**config.mk**
```make
export PLATFORM = asap7
export DESIGN_NAME = bfu_r2_pipe
export DESIGN_NICKNAME = d
export VERILOG_FILES = /design/src/rtl/bfu_r2_pipe.sv
export SDC_FILE = /design/constraint.sdc
export NUM_CORES = 2
export LEC_CHECK = 0
export ABC_AREA = 1
export BUFFER_PORTS_ARGS = -buffer_cell BUFx2_ASAP7_75t_R
export CORE_MARGIN = 1
export CORE_UTILIZATION = 40
export CORNER = TC
export CTS_CLUSTER_DIAMETER = 10
export CTS_CLUSTER_SIZE = 24
export DETAILED_ROUTE_END_ITERATION = 8
export PLACE_DENSITY = 0.55
export SLEW_MARGIN = 20
export SYNTH_ARGS = -nofsm -noshare
export SYNTH_HDL_FRONTEND = slang
export SYNTH_SLANG_ARGS = --single-unit
```
**constraint.sdc**
```tcl
# times in ps, capacitances in fF
create_clock -name clk -period 1620 [get_ports clk]
set_input_delay 162 -clock clk [delete_from_list [all_inputs] [get_ports clk]]
set_output_delay 162 -clock clk [all_outputs]
set_load 5 [all_outputs]
```
**src/rtl/bfu_r2_pipe.sv**
```systemverilog
// Three-stage pipelined radix-2 DIT butterfly: X = A + B*W, Y = A - B*W on packed {imag, real} words.
// Optional build macro BFU_SAT_EN: saturate out-of-range results instead of wrapping.
module bfu_r2_pipe #(
  parameter int DW      = 16,
  parameter int TW_FRAC = 0
) (
  input  logic            clk,
  input  logic            reset,
  input  logic            in_valid,
  output logic            in_ready,
  input  logic [2*DW-1:0] a,
  input  logic [2*DW-1:0] b,
  input  logic [2*DW-1:0] tw,
  input  logic            conj,
  input  logic            scale,
  output logic            out_valid,
  input  logic            out_ready,
  output logic [2*DW-1:0] x,
  output logic [2*DW-1:0] y,
  output logic            ovf
);

  localparam int PW = 2*DW + 2;
  localparam int SW = 2*DW + 3;

  function automatic logic signed [PW-1:0] sext_p(input logic [DW-1:0] v);
    return {{(PW-DW){v[DW-1]}}, v};
  endfunction

  function automatic logic signed [SW-1:0] sext_s(input logic [DW-1:0] v);
    return {{(SW-DW){v[DW-1]}}, v};
  endfunction

  // A value fits in signed DW when every bit from DW-1 upward equals the sign.
  function automatic logic fits(input logic signed [SW-1:0] v);
    logic signed [SW-1:0] h;
    h = v >>> (DW-1);
    return (h == '0) || (h == '1);
  endfunction

  function automatic logic [DW-1:0] reduce(input logic signed [SW-1:0] v);
    logic [DW-1:0] lim;
`ifdef BFU_SAT_EN
    lim = v[SW-1] ? {1'b1, {(DW-1){1'b0}}} : {1'b0, {(DW-1){1'b1}}};
`else
    lim = v[DW-1:0];
`endif
    return fits(v) ? v[DW-1:0] : lim;
  endfunction

  logic advance;
  assign advance  = !out_valid || out_ready;
  assign in_ready = advance && !reset;

  logic            s1_valid, s1_conj, s1_scale;
  logic [2*DW-1:0] s1_a, s1_b, s1_tw;

  always_ff @(posedge clk or posedge reset) begin
    if (reset) begin
      s1_valid <= 1'b0;
      s1_conj  <= 1'b0;
      s1_scale <= 1'b0;
      s1_a     <= '0;
      s1_b     <= '0;
      s1_tw    <= '0;
    end else if (advance) begin
      s1_valid <= in_valid;
      s1_conj  <= conj;
      s1_scale <= scale;
      s1_a     <= a;
      s1_b     <= b;
      s1_tw    <= tw;
    end
  end

  // Complex product at PW bits so that negating the most negative twiddle is exact.
  logic signed [PW-1:0] br, bi, wr, wi, wi_c, pr_full, pi_full;

  always_comb begin
    br      = sext_p(s1_b[DW-1:0]);
    bi      = sext_p(s1_b[2*DW-1:DW]);
    wr      = sext_p(s1_tw[DW-1:0]);
    wi      = sext_p(s1_tw[2*DW-1:DW]);
    wi_c    = s1_conj ? -wi : wi;
    pr_full = br * wr - bi * wi_c;
    pi_full = br * wi_c + bi * wr;
  end

  logic                 s2_valid, s2_scale;
  logic [2*DW-1:0]      s2_a;
  logic signed [PW-1:0] s2_pr, s2_pi;

  always_ff @(posedge clk or posedge reset) begin
    if (reset) begin
      s2_valid <= 1'b0;
      s2_scale <= 1'b0;
      s2_a     <= '0;
      s2_pr    <= '0;
      s2_pi    <= '0;
    end else if (advance) begin
      s2_valid <= s1_valid;
      s2_scale <= s1_scale;
      s2_a     <= s1_a;
      s2_pr    <= pr_full >>> TW_FRAC;
      s2_pi    <= pi_full >>> TW_FRAC;
    end
  end

  logic signed [SW-1:0] ar3, ai3, pr3, pi3, xr, xi, yr, yi;
  logic                 ovf_next;

  always_comb begin
    ar3 = sext_s(s2_a[DW-1:0]);
    ai3 = sext_s(s2_a[2*DW-1:DW]);
    pr3 = {s2_pr[PW-1], s2_pr};
    pi3 = {s2_pi[PW-1], s2_pi};
    xr  = ar3 + pr3;
    xi  = ai3 + pi3;
    yr  = ar3 - pr3;
    yi  = ai3 - pi3;
    if (s2_scale) begin
      xr = xr >>> 1;
      xi = xi >>> 1;
      yr = yr >>> 1;
      yi = yi >>> 1;
    end
    ovf_next = !fits(xr) || !fits(xi) || !fits(yr) || !fits(yi);
  end

  always_ff @(posedge clk or posedge reset) begin
    if (reset) begin
      out_valid <= 1'b0;
      x         <= '0;
      y         <= '0;
      ovf       <= 1'b0;
    end else if (advance) begin
      out_valid <= s2_valid;
      x         <= {reduce(xi), reduce(xr)};
      y         <= {reduce(yi), reduce(yr)};
      ovf       <= ovf_next;
    end
  end

endmodule
```
==> impl_metrics.ini <==
[outcome]
status = complete, no violations

[die]
initial_utilization_pct = 40.3
die_y_um = 49.0
dieArea_um2 = 2410
die_w_um = 49.0
rows = 173
coreArea_um2 = 2190
io_pins = 169

[layout]
finalNonFillerCells = 8817
final_layout_size_suffix_gt1_share_pct = 19.6
diodes = 0
finalNetCount = 9565
syn_to_final_growth_pct = 4.79

[setup_path]
critPathMostFrequentCell = AO21x1
cp_data_required_time_ps = 1683
crit_fanout = 30
criticalPathCategory = register to register
slowest_delay_ps = 123
cp-start-kind = register
crit_slowest_cell = FAx1
end_kind = register
arrival_ps = 1488

[placement]
place.gp.congestion = 0.638
dpl.hpwl_um = 20100
portBuffers = 168
post-place-cells = 8757

[sta]
rsz0062_at_grt = false
period_share_pct = 88.0
final.min_clock_period_ps = 1425
worst_pin_slew_ps = 260
hold_viol_final = 0
slew_violations = 0
setup_viol = 0
worst_clock_skew_ps = 16.9
max_slew_margin_pct = 18.7
clock.fmax_ghz = 0.702
fin_tns_setup_ps = 0

[clocking]
cts_max_level = 1
postCtsResizedCells = 0
cts_buffer_depth = 3
holdBufCountCts = 0
cts_tree = built
cts_root_buf = BUFx16f
clock_sinks = 267
postCtsSetupRepairBufs = 0
path_clk_slew_ps = 17
insertion_delay_ps = 102
cts_inserted_buffers = 30

[global_routing]
grt_start_max_net_pins = 110
grt_pass1_vias = 60036
grt.overflow.total = 0
grt_pass1_wl_um = 36900
track_usage_pct = 12.5

[yosys]
syn_area_per_cell_um2 = 0.109
synth_cell_types = 44
yosysSeqAreaShare_pct = 11.4
synth_ff_type = DFFASRHQNx1
yosys_warnings = 1
synth_cells = 8122
synthArstFlopShare_pct = 100
syn_area_um2 = 885
synth-seq-cells = 267

[detailed_routing]
drc_errors = 0
num_vias = 64105
route.m4.wl_um = 3470
viasPerCell = 7.27
wire_per_inst_um = 2.84
wl_m3_um = 12300
drt_iter0_drc = 1693
routed_wl_um = 25100
detail-route-antenna-nets = 0
firstDrtPassIters = 4
wl_m2_um = 8590
highest_layer = M7

[run]
maxCapViolations = 0

[min_path]
min_path_type = register to register
==> critical path, delay by kind of cell (launching register included) <==
family / cells / cell delay, ps
compound gates: 10 / 294
xor+xnor: 1 / 26
fa+ha+maj: 7 / 495
buf+inv: 6 / 162
flops: 1 / 60
simple gates: 8 / 336
==> flip-flops by register name, summed over array words and instances, names as in the netlist <==
signal,flops
s1_valid,1
x,32
s1_b,32
out_valid,1
s2_valid,1
s2_pr,34
s2_pi,34
s1_tw,32
s1_conj,1
s1_a,32
s2_a,32
s1_scale,1
ovf,1
y,32
s2_scale,1
==> layout by cell type, fill, tap and decap left out, types with 7 or more instances in the layout <==
master / n
AO32x1: 68
FAx1: 1103
AND3x1: 70
AO221x1: 14
OAI21x1: 170
AOI211x1: 7
NOR3x1: 13
OR2x2: 18
BUFx2: 171
NOR2x1: 1172
AO21x1: 598
AND2x2: 446
TIEHIx1: 267
DFFASRHQNx1: 267
AOI21x1: 165
NAND3x1: 28
BUFx24: 27
MAJx2: 12
XNOR2x2: 79
XOR2x2: 619
OA211x2: 8
BUFx6f: 17
NAND2x1: 396
OA21x2: 102
OR3x1: 46
AOI22x1: 15
OAI22x1: 22
BUFx3: 92
INVx1: 2297
==> cells by family after synthesis <==
logic type,share of synthesized area (%)
AOI/OAI and AO/OA,13.8
xor gates and xnor gates,12.8
adders and majority gates,25.6
buffers and inverters,14.2
DFF,11.4
other,0.00494
and+or+nand+nor,22.2
==> stage by stage <==
stage	setup WS [ps]	hold WS, ps	utilization (%)	area [um^2]
after floorplan	323	54.8	-	897
after global placement	233	56.8	41.4	908
after detailed placement	224	57.0	41.4	908
after CTS	213	56.6	42.2	927
after global routing	140	57.3	42.3	928
final	195	56.5	42.3	928
==> Yosys cell counts, types with 7 or more instances <==
library cell,number,area (um^2)
OR2x2,18,1.57
AOI22x1,15,2.19
AND2x2,446,39.0
MAJx2,12,1.57
AO221x1,14,2.04
AOI211x1,7,1.22
NAND3x1,28,4.49
OAI21x1,170,19.8
NOR3x1,13,2.08
AO32x1,68,7.93
FAx1,1103,225
INVx1,2300,101
AND3x1,70,6.12
NAND2x1,396,34.6
XNOR2x2,79,12.7
OR3x1,46,4.02
BUFx2,338,24.6
XOR2x2,619,99.3
DFFASRHQNx1,267,101
NOR2x1,1172,103
OAI22x1,22,3.21
AOI21x1,165,19.2
OA211x2,8,0.933
AO21x1,598,52.3
OA21x2,102,10.4
==> worst paths after layout <==
check | from | to | slack [ps] | cells past startpoint
setup / recovery | s1_tw[16]$_DFFE_PP0P_ | s2_pi[33]$_DFFE_PP0P_ | 195 | 32
hold / removal | x[23]$_DFFE_PP0P_ | x[23]$_DFFE_PP0P_ | 56 | 1
setup reg to reg | s1_tw[16]$_DFFE_PP0P_ | s2_pi[33]$_DFFE_PP0P_ | 195 | 32
hold reg to reg | x[23]$_DFFE_PP0P_ | x[23]$_DFFE_PP0P_ | 56 | 1
max in group asynchronous | reset | s1_b[27]$_DFFE_PP0P_ | 1255 | 4
min in group asynchronous | reset | s1_b[30]$_DFFE_PP0P_ | 100 | 2
==> layout make-up <==
class                      instances  area, um^2
clock inverter                    24        6.50
sequential                       267         101
timing repair buffer             280        23.5
fill                           11757        1270
clock buffer                      32        12.9
inverter                        2303         101
multi-input combinational       5211         658
tie                              267        11.7
tap                              433        12.6
==> layer usage <==
| metal | track usage (%) | vias to the layer above |
|---|---|---|
| M7 | 0.162 | - |
| M6 | 0.00762 | 14 |
| M5 | 2.05 | 23 |
| M4 | 4.56 | 461 |
| M3 | 25.6 | 4678 |
| M2 | 28.4 | 37546 |
| M1 | - | 21383 |
Power is left out: the tool's default activity adds up to more than one toggle a clock period on the data nets, which glitch-free logic cannot reach.
